## src/rtl/clock_sched.sv

```systemverilog
// Time-of-day clock with a single armable alarm, driven by a 1 Hz tick strobe.
// All outputs are registered: inputs sampled at one mclk edge show up right after that edge.
module clock_sched #(
  parameter int ALARM_SECS = 30
) (
  input  logic       mclk,
  input  logic       rst_n,
  input  logic       tick,
  input  logic       set,
  input  logic [4:0] nowH,
  input  logic [5:0] nowM,
  input  logic [4:0] timerH,
  input  logic [5:0] timerM,
  input  logic       run_enable,
  input  logic       alarm_ack,
  output logic [4:0] curH,
  output logic [5:0] curM,
  output logic [5:0] curS,
  output logic       alarm,
  output logic       min_tick,
  output logic       err,
  output logic [1:0] state
);

  typedef enum logic [1:0] {
    IDLE    = 2'd0,
    RUN     = 2'd1,
    ARMED   = 2'd2,
    RINGING = 2'd3
  } state_t;

  state_t     state_q;
  logic [4:0] cur_h_q;
  logic [5:0] cur_m_q;
  logic [5:0] cur_s_q;
  logic [5:0] ring_q;
  logic       alarm_q;
  logic       min_tick_q;
  logic       err_q;
  logic       run_en_q;

  logic [4:0] inc_h_d;
  logic [5:0] inc_m_d;
  logic [5:0] inc_s_d;
  logic       sec_wrap;
  logic       set_ok;
  logic       timer_ok;
  logic       rise;
  logic       match;

  // Next time-of-day one second on, plus the alarm match on that incremented value.
  always_comb begin
    sec_wrap = (cur_s_q == 6'd59);
    inc_s_d  = sec_wrap ? 6'd0 : cur_s_q + 6'd1;
    inc_m_d  = cur_m_q;
    inc_h_d  = cur_h_q;
    if (sec_wrap) begin
      inc_m_d = (cur_m_q == 6'd59) ? 6'd0 : cur_m_q + 6'd1;
      if (cur_m_q == 6'd59) begin
        inc_h_d = (cur_h_q == 5'd23) ? 5'd0 : cur_h_q + 5'd1;
      end
    end
    match    = (inc_s_d == 6'd0) && (inc_h_d == timerH) && (inc_m_d == timerM);
    set_ok   = set && (nowH <= 5'd23) && (nowM <= 6'd59);
    timer_ok = (timerH <= 5'd23) && (timerM <= 6'd59);
    rise     = run_enable && !run_en_q;
  end

  always_ff @(posedge mclk) begin
    if (!rst_n) begin
      state_q    <= IDLE;
      cur_h_q    <= 5'd0;
      cur_m_q    <= 6'd0;
      cur_s_q    <= 6'd0;
      ring_q     <= 6'd0;
      alarm_q    <= 1'b0;
      min_tick_q <= 1'b0;
      err_q      <= 1'b0;
      run_en_q   <= 1'b0;
    end else begin
      run_en_q   <= run_enable;
      min_tick_q <= 1'b0;
      err_q      <= 1'b0;

      // A load always wins over the tick; an invalid load only flags err.
      if (set) begin
        if (set_ok) begin
          cur_h_q <= nowH;
          cur_m_q <= nowM;
          cur_s_q <= 6'd0;
        end else begin
          err_q <= 1'b1;
        end
      end else if (tick && state_q != IDLE) begin
        cur_h_q    <= inc_h_d;
        cur_m_q    <= inc_m_d;
        cur_s_q    <= inc_s_d;
        min_tick_q <= sec_wrap;
      end

      case (state_q)
        IDLE: begin
          if (set_ok) state_q <= RUN;
        end
        RUN: begin
          if (rise) begin
            if (timer_ok) state_q <= ARMED;
            else          err_q   <= 1'b1;
          end
        end
        ARMED: begin
          if (!set && tick && match) begin
            state_q <= RINGING;
            alarm_q <= 1'b1;
            ring_q  <= 6'(ALARM_SECS);
          end
        end
        RINGING: begin
          if (alarm_ack || set) begin
            state_q <= RUN;
            alarm_q <= 1'b0;
            ring_q  <= 6'd0;
          end else if (tick) begin
            if (ring_q == 6'd1) begin
              state_q <= RUN;
              alarm_q <= 1'b0;
              ring_q  <= 6'd0;
            end else begin
              ring_q <= ring_q - 6'd1;
            end
          end
        end
        default: state_q <= IDLE;
      endcase
    end
  end

  assign curH     = cur_h_q;
  assign curM     = cur_m_q;
  assign curS     = cur_s_q;
  assign alarm    = alarm_q;
  assign min_tick = min_tick_q;
  assign err      = err_q;
  assign state    = state_q;

endmodule

```

## config.mk

```make
export PLATFORM = asap7
export DESIGN_NAME = clock_sched
export DESIGN_NICKNAME = d
export VERILOG_FILES = /design/src/rtl/clock_sched.sv
export SDC_FILE = /design/constraint.sdc
export NUM_CORES = 1
export LEC_CHECK = 0
export ABC_AREA = 1
export BUFFER_PORTS_ARGS = -buffer_cell BUFx2_ASAP7_75t_R
export CORE_ASPECT_RATIO = 1.25
export CORE_UTILIZATION = 47
export CORNER = WC
export DETAILED_ROUTE_END_ITERATION = 6
export PLACE_DENSITY_LB_ADDON = 0.3
export REMOVE_ABC_BUFFERS = 1
export SLEW_MARGIN = 10
export SYNTH_ARGS = -nofsm -noshare
export SYNTH_HDL_FRONTEND = slang
export SYNTH_SLANG_ARGS = --single-unit
```

## constraint.sdc

```tcl
# times in ps, capacitances in fF
create_clock -name mclk -period 594 [get_ports mclk]
set_input_delay 178.2 -clock mclk [delete_from_list [all_inputs] [get_ports mclk]]
set_output_delay 178.2 -clock mclk [all_outputs]
set_load 1 [all_outputs]
```

; ---- Yosys cells after proc, flatten, opt, wreduce, memory -nomap -nowiden
; Cells that the tools add are included.
[totals]
ff_bits = 29
in_bits = 28
output_inout_bits = 22
wordCells = 95
[classes]
add_sub_neg = 4
magnitude_cmp = 4
eq_ne = 16
n_mux = 38
n_bitwise = 2
n_reduce_logical = 22
[op_table]
columns = operator, n
row1 = $mux W6, 13
row2 = $mux W5, 6
row3 = $mux W2, 7
row4 = $add A6 B1 Y6 const B, 2
row5 = $eq A6 B6 Y1 const B, 2
row6 = $le A6 B6 Y1 const B, 2
row7 = $pmux W6 S2, 1
row8 = $le A5 B5 Y1 const B, 2
row9 = $logic_and A1 B1 Y1, 9
row10 = $mux W1, 9
row11 = $ne A2 B2 Y1 const B, 4
row12 = $pmux W2 S4, 1
row13 = $eq A6 B1 Y1 const B, 1
row14 = $eq A6 B6 Y1, 1
row15 = $logic_not A6 Y1, 1
row16 = $ne A3 B3 Y1 const B, 2
row17 = $reduce_and A6 Y1, 1
row18 = $reduce_bool A2 Y1, 3
row19 = $sub A6 B1 Y6 const B, 1
row20 = $add A5 B1 Y5 const B, 1
row21 = $eq A5 B5 Y1, 1
row22 = $eq A5 B5 Y1 const B, 1
row23 = $eq A2 B2 Y1 const B, 2
row24 = $reduce_and A4 Y1, 1
row25 = 10 further kinds, 12

; ---- Depth between registers and ports, before layout
; Gate-level depths: netlist of the first run.
[logic_depth]
ltp_word = 10
ltp_mapped = 17
depth_no_buf = 15

; ---- Worst setup path before layout of the first run
; OpenSTA, ideal clock, no wires.
[synth_timing]
path_type = in2reg
start = in set
end = reg cur_h_q[1] (netlist: curH[1])
setup_time_ps = 28.4
t_arrival_ps = 612.2
setup_slack_ps = -46.6
cell_stages = 12
n_path_buf = 2
path_cell_list = BUFx3 INVx1 AND2x2 INVx1 AO21x1 INVx1 NOR2x1 INVx1 BUFx2 AND3x1 AO21x1 OA21x2
[synth_between]
elab_chain_len = 4
[synth_rtl]
columns = item, line
row1 = from (decl), 9  ; input logic set,
row2 = $logic_and A1 B1 Y1 (2 in a row), 64  ; set_ok = set && (nowH <= 5'd23) && (nowM <= 6'd59);
row3 = $ne A2 B1 Y1 (no source line), --
row4 = $reduce_and A2 Y1 (no source line), --
row5 = to (signal assigned), 88  ; cur_h_q <= nowH;
row6 = to (signal assigned), 95  ; cur_h_q <= inc_h_d;
row7 = to (decl), 33  ; logic [4:0] cur_h_q;
; Several ways; a longest one is shown, not always the timed one.
; A chain may end at the register's enable or synchronous reset.

; ---- Worst setup path in the final report of the first run
[layout_timing]
start = reg cur_m_q[2] (netlist: curM[2])
end = reg ring_q[5]
[layout_between]
elab_chain_len = 9
[layout_rtl]
columns = item, line
row1 = from (decl), 34  ; logic [5:0] cur_m_q;
row2 = from (signal assigned), 89  ; cur_m_q <= nowM;
row3 = from (signal assigned), 96  ; cur_m_q <= inc_m_d;
row4 = "parallel branches: the longest is 5 deep, another holds $add A6 B1 Y6", --
row5 = $logic_and A1 B1 Y1 *, 63  ; match = (inc_s_d == 6'd0) && (inc_h_d == timerH) && (inc_m_d == timerM);
row6 = $logic_and A1 B1 Y1 *, 112  ; if (!set && tick && match) begin
row7 = $ne A2 B2 Y1 (no source line) *, --
row8 = $reduce_and A3 Y1 (no source line) *, --
row9 = to (signal assigned), 115  ; ring_q <= 6'(ALARM_SECS);
row10 = to (signal assigned), 129  ; ring_q <= ring_q - 6'd1;
row11 = to (decl), 36  ; logic [5:0] ring_q;
; Every way passes the cells marked *.

==> impl_metrics.json, run 1 <==
{
  "area_growth_pct": 22.7,
  "path_max_fanout": 6,
  "avgSynthCellArea_um2": 0.116,
  "dp_hpwl_um": 668,
  "synthSimpleGateAreaFrac": 0.384,
  "synth_xor_area_frac": 0.0417,
  "n_antenna_cell": 0,
  "start_util": 0.479,
  "switchingPower_mw": 0.0851,
  "fin_area_um2": 47.2,
  "dpl_cell_area_um2": 44.8,
  "relSlewSlack": 0.530,
  "dr.first_iter.drc_count": 35,
  "synth-seq-area-share": 0.220,
  "outcome": "completed",
  "grt_max_degree": 22,
  "ys_types": 34,
  "ir_drop_mv": 1.27,
  "crit_slowest_cell": "DFFHQNx1",
  "synth_compound_area_frac": 0.263,
  "syn_area_um2": 38.5,
  "clock_sinks": 29,
  "drc": 0,
  "synth_warnings": 1,
  "die_h_um": 12.1,
  "yosysMostFrequentCell": "INVx1",
  "max-cap-violations": 0,
  "drive_above_1_share": 0.398,
  "synth_top_area_share": 0.220,
  "synthTopCellsByArea": "DFFHQNx1 22%, NOR2x1 9.3%, OAI21x1 7.6%, NAND2x1 6.1%, AOI21x1 6.1%",
  "clk_path_buf_depth": 2,
  "rsz0062_at_grt": "no",
  "viasPerCell": 6.29,
  "p_int_mw": 0.132,
  "grtUsageTotal": 0.0857,
  "overflow": 0,
  "synth-adder-area-share": 0,
  "row_count": 37,
  "cp-end-kind": "flip-flop",
  "arrival_ps": 626,
  "ant_nets": 0,
  "place.port_buffers": 49,
  "root_buffer": "BUFx2",
  "r2r-start": "curM[2]$_SDFFE_PN0P_",
  "routedWlPerCell_um": 1.74,
  "crit_chain": "INVx4 -> NOR2x2 -> NAND3x2 -> BUFx2 -> NOR3x1 -> OAI22x1 -> AND2x2 -> NOR2x1 -> NAND3x1 -> OAI21x1 -> BUFx3 -> AO21x1 -> AOI21x1",
  "final-setup-viol-count": 0,
  "nets": 439,
  "hold_viol": 0,
  "gp_routability_congestion": 0.524,
  "die_area_um2": 122,
  "core_um2": 80.4,
  "vias": 3056,
  "first_global_vias": 2962,
  "htreeDepth": 2,
  "slew_viol_final": 0,
  "chipWidth_um": 10.1,
  "timing.final.crit_share": 0.966,
  "fmax_mhz": 1740,
  "yosysTopAreaCell": "DFFHQNx1",
  "finClkSkew_ps": 6.91,
  "swShare": 0.392,
  "cts_tree": "done",
  "synth-seq-cells": 29,
  "clk_latency_ps": 76,
  "fin_crit_ps": 574,
  "pwr-share-comb": 0.525,
  "cts_hold_buf": 0,
  "cts.clk_slew.worst_paths_ps": 47,
  "power_mw": 0.217,
  "synth_comb_area_leader": "simple AND/OR/NAND/NOR gates",
  "seq_power_share": 0.319,
  "grt_first_pass_wirelength_um": 1340,
  "synthArstFlopShare": 0,
  "critPathBufInv": 3,
  "critPathMaxStageDelay_ps": 104,
  "crit_type": "reg2reg",
  "p_per_area_nw_per_um2": 4600,
  "clkPwrFrac": 0.156,
  "worst_slew_pin_slew_ps": 150,
  "critPathLaunchType": "flip-flop",
  "ios": 50,
  "required_ps": 646,
  "synth_ff_type": "DFFHQNx1",
  "min_from": "alarm$_SDFFE_PN0P_",
  "synth.top_cells.by_count": "45 x INVx1, 41 x NOR2x1, 29 x DFFHQNx1",
  "netlist_instances": 331,
  "crit_family": "simple AND/OR/NAND/NOR gates",
  "hp-class": "reg2reg",
  "worstSetupStartpoint": "curM[2]$_SDFFE_PN0P_",
  "p_leak_nw": 561,
  "cts_made_buffers": 5,
  "drtPass1Iterations": 3,
  "holdWs_ps": 93.2,
  "drt_wl_total_um": 846
}
per-layer routing:
layer | wire, um | global-route usage | vias to the layer above
M1 | - | - | 1239
M2 | 287 | 0.179 | 1630
M3 | 444 | 0.184 | 154
M4 | 84 | 0.0278 | 33
M5 | 30 | 0.0240 | 0
M6 | 0 | 0 | 0
M7 | 0 | 0 | -
power by group through the flow:
stage | logic, mW | clock network [mW] | registers [mW]
6_report | 0.114 | 0.0339 | 0.0693
5_1_grt | 0.119 | 0.0356 | 0.0701
4_1_cts | 0.111 | 0.0343 | 0.0693
3_5_place_dp | 0.110 | 0 | 0.0713
3_3_place_gp | 0.110 | 0 | 0.0712
2_1_floorplan | 0.0885 | 0 | 0.0711
flip-flops by register name, indices dropped and copies added, names as in the netlist, 2 cells and up:
signal / count
curM: 6
curS: 6
curH: 5
state: 2
ring_q: 6
worst min-delay path, stage by stage, from the launching register on:
cell,delay [ps]
DFFHQNx1,78
INVx1,17
OAI21x1,13
AOI21x1,12
path summary, 6_finish.rpt:
kind / end / slack (ps) / depth (start not counted)
setup / recovery: ring_q[5]$_SDFFE_PN0P_ / 20 / 13
hold / removal: alarm$_SDFFE_PN0P_ / 93 / 3
setup reg to reg: ring_q[5]$_SDFFE_PN0P_ / 20 / 13
hold reg to reg: alarm$_SDFFE_PN0P_ / 93 / 3
cells in the final DEF, fill, tap and decap left out, drive strengths merged:
master / count
BUF: 94
NOR2: 50
INV: 49
NAND2: 30
DFFHQN: 29
OAI21: 25
AO21: 20
AOI21: 20
AND2: 17
OA21: 14
NAND3: 14
AND3: 10
XOR2: 9
OR3: 8
NOR3: 5
AND4: 3
AOI211: 3
OA211: 3
AOI221: 2
OAI22: 1
XNOR2: 1
AO22: 1
AO32: 1
AND5: 1
OR2: 1
OR4: 1
cell type report:
type,instances,area [um2]
multi-input combinational,240,27.0
tap,74,2.16
timing repair buffer,86,6.47
clock buffer,8,0.802
sequential,29,8.46
inverter,49,2.27
fill,450,33.2
per-stage QoR:
step / cells / TNS (ps) / setup WS (ps) / util
global placement: 465 / 0 / 12.2 / 0.557
finish: 486 / 0 / 20.0 / 0.587
detailed placement: 465 / 0 / 5.51 / 0.557
CTS: 473 / -6.44 / -1.79 / 0.567
global route: 486 / 0 / 0.387 / 0.587
floorplan: 317 / -1184 / -104 / -
logic make-up (layout without fill, tap and decap cells):
family | after synthesis | after routing
DFF | 29 | 29
xor gates and xnor gates | 10 | 10
and+or+nand+nor | 139 | 140
AOI/OAI and AO/OA | 90 | 90
buffers and inverters | 63 | 143
what timing repair did:
item	4_1_cts	5_1_grt
gates resized for setup	0	14
pin swaps	0	8
setup buffers	0	12
cloned	0	1
setup endpoints to repair	5	7
No activity file was read; power rests on OpenSTA's default activity.
==> inputs of run 2 (changes only) <==
--- a/config.mk
+++ b/config.mk
@@ -7,8 +7,10 @@
 export LEC_CHECK = 0
 export ABC_AREA = 1
 export BUFFER_PORTS_ARGS = -buffer_cell BUFx2_ASAP7_75t_R
+export CELL_PAD_IN_SITES_DETAIL_PLACEMENT = 1
+export CELL_PAD_IN_SITES_GLOBAL_PLACEMENT = 1
 export CORE_ASPECT_RATIO = 1.25
-export CORE_UTILIZATION = 47
+export CORE_UTILIZATION = 40
 export CORNER = WC
 export DETAILED_ROUTE_END_ITERATION = 6
 export PLACE_DENSITY_LB_ADDON = 0.3
==> run 2 against run 1 <==
  * Final cell count grew 0.41%
  * Clock skew shrank 2.1 ps
  * Critical path depth grew 1
  * Routed wire length grew 4.5%
  * Highest routed layer unchanged
  * Critical endpoint unchanged
  * Largest cell class unchanged
==> impl_metrics.json, run 2 (synthesized netlist as in run 1, its figures left out) <==
{
  "min_to": "alarm$_SDFFE_PN0P_",
  "cts_made_buffers": 5,
  "r2r_setup_slack_ps": 25,
  "die_area_um2": 140,
  "placed_cells": 471,
  "relSlewSlack": 0.484,
  "row_count": 40,
  "finClkSkew_ps": 4.78,
  "routedLengthm2_um": 331,
  "final-setup-viol-count": 0,
  "nets": 435,
  "p_int_mw": 0.139,
  "cts.clk_slew.worst_paths_ps": 31,
  "p_leak_nw": 557,
  "vias": 2985,
  "dr_wl_m4_um": 63,
  "hold_viol": 0,
  "required_ps": 650,
  "chipWidth_um": 10.8,
  "core_um2": 93.9,
  "ios": 50,
  "hp-class": "reg2reg",
  "area_growth_pct": 22.9,
  "fmax_mhz": 1760,
  "clock_sinks": 29,
  "slew_viol_final": 0,
  "routedWlPerCell_um": 1.81,
  "swShare": 0.379,
  "outcome": "completed",
  "gp_routability_congestion": 0.553,
  "final_common_cell": "BUFx2",
  "place.port_buffers": 49,
  "arrival_ps": 625,
  "fin_cells": 488,
  "drtPass1Iterations": 2,
  "grt_max_degree": 24,
  "die_h_um": 13.0,
  "ir_drop_mv": 1.75,
  "dp_hpwl_um": 706,
  "worst_slew_pin_slew_ps": 165,
  "grt_first_pass_wirelength_um": 1380,
  "path_max_fanout": 4,
  "drive_above_1_share": 0.390,
  "hold_depth": 3,
  "clkPwrFrac": 0.183,
  "htreeDepth": 2,
  "seq_power_share": 0.310,
  "root_buffer": "BUFx4",
  "crit_type": "reg2reg",
  "r2r-start": "curM[2]$_SDFFE_PN0P_",
  "fin_setup_tns_ps": 0,
  "critPathLaunchType": "flip-flop",
  "start_util": 0.410,
  "first_global_vias": 2973,
  "worst_slack_ps": 25.0,
  "fillers": 720,
  "m3_length_um": 462,
  "cp-end-kind": "flip-flop",
  "viasPerCell": 6.12,
  "grtUsageTotal": 0.0782,
  "final_cell_mix": "78 x BUFx2, 45 x INVx1, 37 x NOR2x1",
  "min_from": "alarm$_SDFFE_PN0P_",
  "timing.final.crit_share": 0.958,
  "max-cap-violations": 0,
  "pwr-share-comb": 0.507,
  "dr.first_iter.drc_count": 22,
  "overflow": 0,
  "drc": 0,
  "n_antenna_cell": 0,
  "pre_cts_slack_ps": 3.34,
  "clk_latency_ps": 78,
  "clk_path_buf_depth": 2,
  "holdWs_ps": 94.9,
  "rr_worst_depth": 14,
  "rr_endpoint": "ring_q[5]$_SDFFE_PN0P_",
  "cts_tree": "done",
  "switchingPower_mw": 0.0848,
  "ant_nets": 0,
  "p_per_area_nw_per_um2": 4740,
  "drt_wl_total_um": 884,
  "fin_crit_ps": 569
}
==> run 2: what timing repair did <==
item | CTS | global route
endpoints found under the setup margin | 0 | 7
resized for setup | 0 | 9
hold buffers | 0 | 0
setup buffers | 0 | 8
==> run 2: critical path, stage by stage, from the launching register on <==
cell and delay, ps:
DFFHQNx1 103, INVx4 25, NOR2x2 24, NAND3x2 39
NOR2x2 31, BUFx2 49, NAND2x1 29, NAND3x1 23
NAND3x1 28, NOR3x1 25, NAND2x1 31, OAI21x1 38
BUFx3 47, AO21x1 36, AOI21x1 18
==> run 2: area by class of cell <==
| cell class | count | area (um2) | share of cell area |
|---|---|---|---|
| timing repair buffer | 82 | 6.17 | 0.131 |
| inverter | 49 | 2.26 | 0.0478 |
| sequential | 29 | 8.46 | 0.179 |
| multi-input combinational | 240 | 27.0 | 0.572 |
| clock buffer | 8 | 0.991 | 0.0210 |
| tap | 80 | 2.33 | 0.0494 |
==> run 2: how the worst max path moves through the flow <==
stage,endpoint,start,slack (ps)
6_report,ring_q[5]$_SDFFE_PN0P_,curM[2]$_SDFFE_PN0P_,25
5_1_grt,ring_q[5]$_SDFFE_PN0P_,curS[2]$_SDFFE_PN0P_,-2
4_1_cts,ring_q[3]$_SDFFE_PN0P_,curM[2]$_SDFFE_PN0P_,4
3_5_place_dp,ring_q[3]$_SDFFE_PN0P_,curM[2]$_SDFFE_PN0P_,3
3_3_place_gp,ring_q[1]$_SDFFE_PN0P_,curM[2]$_SDFFE_PN0P_,11
2_1_floorplan,curH[1]$_SDFFE_PN0P_,set,-104
==> run 2: power by group through the flow <==
stage                     Sequential (mW)  Clock (mW)  Combinational [mW]
after CTS                          0.0695      0.0413               0.112
after global routing               0.0702      0.0424               0.120
after detailed placement           0.0713           0               0.111
after global placement             0.0713           0               0.110
after floorplan                    0.0711           0              0.0885
final                              0.0695      0.0409               0.114
==> run 2: per-layer routing <==
layer	track usage	share of wire
M7	0	0
M6	0	0
M5	0.0196	0.029
M4	0.0199	0.071
M3	0.173	0.52
M2	0.164	0.37
==> run 2: metrics by stage <==
| stage | utilization | area, um2 | power, mW |
|---|---|---|---|
| global placement | 0.480 | 45.0 | 0.181 |
| floorplan | - | 37.2 | 0.160 |
| detailed placement | 0.480 | 45.0 | 0.182 |
| CTS | 0.490 | 46.0 | 0.222 |
| finish | 0.503 | 47.3 | 0.224 |
| global route | 0.503 | 47.3 | 0.232 |
==> inputs of run 3 (changes only) <==
--- a/config.mk
+++ b/config.mk
@@ -10,9 +10,10 @@
 export CELL_PAD_IN_SITES_DETAIL_PLACEMENT = 1
 export CELL_PAD_IN_SITES_GLOBAL_PLACEMENT = 1
 export CORE_ASPECT_RATIO = 1.25
-export CORE_UTILIZATION = 40
+export CORE_UTILIZATION = 47
 export CORNER = WC
 export DETAILED_ROUTE_END_ITERATION = 6
+export MAX_ROUTING_LAYER = M5
 export PLACE_DENSITY_LB_ADDON = 0.3
 export REMOVE_ABC_BUFFERS = 1
 export SLEW_MARGIN = 10
==> constraint.sdc (replaced) <==
# times in ps, capacitances in fF
create_clock -name mclk -period 710 [get_ports mclk]
set_input_delay 213 -clock mclk [delete_from_list [all_inputs] [get_ports mclk]]
set_output_delay 213 -clock mclk [all_outputs]
set_load 1 [all_outputs]
==> run 3 against run 2 <==
  * Register-to-register slack gained 11 ps
  * Critical path depth shrank 2
  * Sequential share of layout area grew 1.2 points
  * Highest routed layer unchanged
  * Via count shrank 2.6%
  * Clock-buffer cell count is the same
  * Largest power group unchanged
  * Sequential power shrank 15%
==> impl_metrics.json, run 3 (synthesized netlist as in run 1, its figures left out) <==
{
  "outcome": "completed",
  "ant_nets": 0,
  "dp_hpwl_um": 699,
  "ctsResizeCount": 0,
  "max-cap-violations": 0,
  "drc": 0,
  "chipWidth_um": 10.1,
  "critPathLaunchType": "flip-flop",
  "pwr-share-comb": 0.503,
  "cts_tree": "done",
  "root_buffer": "BUFx2",
  "swShare": 0.392,
  "cts_made_buffers": 5,
  "row_count": 37,
  "final_common_cell": "BUFx2",
  "crit_chain": "NOR2x1 -> NAND3x2 -> NOR2x2 -> NAND2x2 -> NAND2x1 -> NAND2x1 -> XNOR2x2 -> NAND3x1 -> OAI21x1 -> NAND2x2 -> OAI21x1 -> NOR2x2",
  "holdWs_ps": 94.8,
  "cts.clk_slew.worst_paths_ps": 48,
  "place.port_buffers": 49,
  "crit_slowest_cell": "DFFHQNx1",
  "area_growth_pct": 15.2,
  "cts_hold_buf": 0,
  "dpl_cell_area_um2": 43.5,
  "routedWlPerCell_um": 1.86,
  "n_antenna_cell": 0,
  "hold_viol": 0,
  "fmax_mhz": 1480,
  "final_cell_mix": "61 x BUFx2, 45 x INVx1, 41 x NOR2x1",
  "die_h_um": 12.1,
  "overflow": 0,
  "drive_above_1_share": 0.332,
  "clk_latency_ps": 78,
  "clk_path_buf_depth": 2,
  "worst_slew_pin_slew_ps": 166,
  "core_um2": 80.4,
  "post-cts-setup-buffers": 0,
  "slew_viol_final": 0,
  "grtUsageTotal": 0.118,
  "dr.first_iter.drc_count": 35,
  "final-setup-viol-count": 0,
  "arrival_ps": 731,
  "crit_type": "reg2reg",
  "die_area_um2": 122,
  "critPathBufInv": 0,
  "timing.final.crit_share": 0.950,
  "drt_wl_total_um": 847,
  "start_util": 0.479,
  "fin_area_um2": 44.3,
  "relSlewSlack": 0.480,
  "cp-end-kind": "flip-flop",
  "fin_crit_ps": 674,
  "viasPerCell": 6.37,
  "pre_cts_slack_ps": 43.3,
  "gp_routability_congestion": 0.552,
  "fillers": 642,
  "htreeDepth": 2,
  "fin_cells": 456,
  "nets": 409,
  "rsz0062_at_grt": "no",
  "p_per_area_nw_per_um2": 3970,
  "switchingPower_mw": 0.0690,
  "hp-class": "reg2reg",
  "critPathMaxStageDelay_ps": 112,
  "required_ps": 767,
  "clkPwrFrac": 0.161,
  "p_int_mw": 0.107,
  "grt_first_pass_wirelength_um": 1400,
  "worst_slack_ps": 35.5,
  "finClkSkew_ps": 7.55,
  "crit_family": "simple AND/OR/NAND/NOR gates",
  "ir_drop_mv": 0.934,
  "ios": 50,
  "placed_cells": 448,
  "clock_sinks": 29,
  "path_max_fanout": 11,
  "grt_max_degree": 25,
  "seq_power_share": 0.336,
  "first_global_vias": 2960,
  "p_leak_nw": 500,
  "drtPass1Iterations": 2,
  "vias": 2906
}
## run 3: cell count changes in the layout (fill, tap and decap cells not counted), sizes merged
cell   delta
BUF      -25
NAND2     -1
## run 3: power groups by stage
| stage | clock network (mW) | registers [mW] | logic [mW] |
|---|---|---|---|
| CTS | 0.0286 | 0.0592 | 0.0892 |
| global placement | 0 | 0.0608 | 0.0878 |
| global route | 0.0302 | 0.0598 | 0.0934 |
| floorplan | 0 | 0.0595 | 0.0741 |
| detailed placement | 0 | 0.0608 | 0.0891 |
| finish | 0.0283 | 0.0592 | 0.0886 |
## run 3: routing by layer
metal	routed length [um]	vias to the layer above	share of wire	global-route usage
M7	0	-	0	-
M6	0	0	0	-
M5	26	0	0.031	0.0284
M4	58	28	0.068	0.0224
M3	444	119	0.52	0.198
M2	318	1580	0.38	0.188
M1	-	1179	-	-
## run 3: worst reg2reg max path, delay by kind of cell, from the launching register on
kind,cells,stage delay [ps]
XOR/XNOR,1,61
AO/OA/AOI/OAI,2,80
flip-flops,1,112
AND/OR/NAND/NOR,9,401
## run 3: final cells by class
type                       instances  area, um2  share of cell area
clock buffer                       8      0.802              0.0181
inverter                          49       2.26              0.0510
multi-input combinational        239       26.5               0.597
sequential                        29       8.46               0.191
tap                               74       2.16              0.0487
timing repair buffer              57       4.17              0.0941
## run 3: worst paths after layout
path              slack (ps)                endpoint            startpoint  cells after the start
setup / recovery          36  ring_q[3]$_SDFFE_PN0P_  curS[1]$_SDFFE_PN0P_                     12
hold / removal            95      alarm$_SDFFE_PN0P_    alarm$_SDFFE_PN0P_                      3
setup reg to reg          36  ring_q[3]$_SDFFE_PN0P_  curS[1]$_SDFFE_PN0P_                     12
hold reg to reg           95      alarm$_SDFFE_PN0P_    alarm$_SDFFE_PN0P_                      3
## run 3: stage by stage
stage	total power [mW]	utilization	setup TNS (ps)
final	0.176	0.551	0
after global routing	0.183	0.551	0
after CTS	0.177	0.551	0
after detailed placement	0.150	0.541	0
after global placement	0.149	0.541	0
after floorplan	0.134	-	-62.9
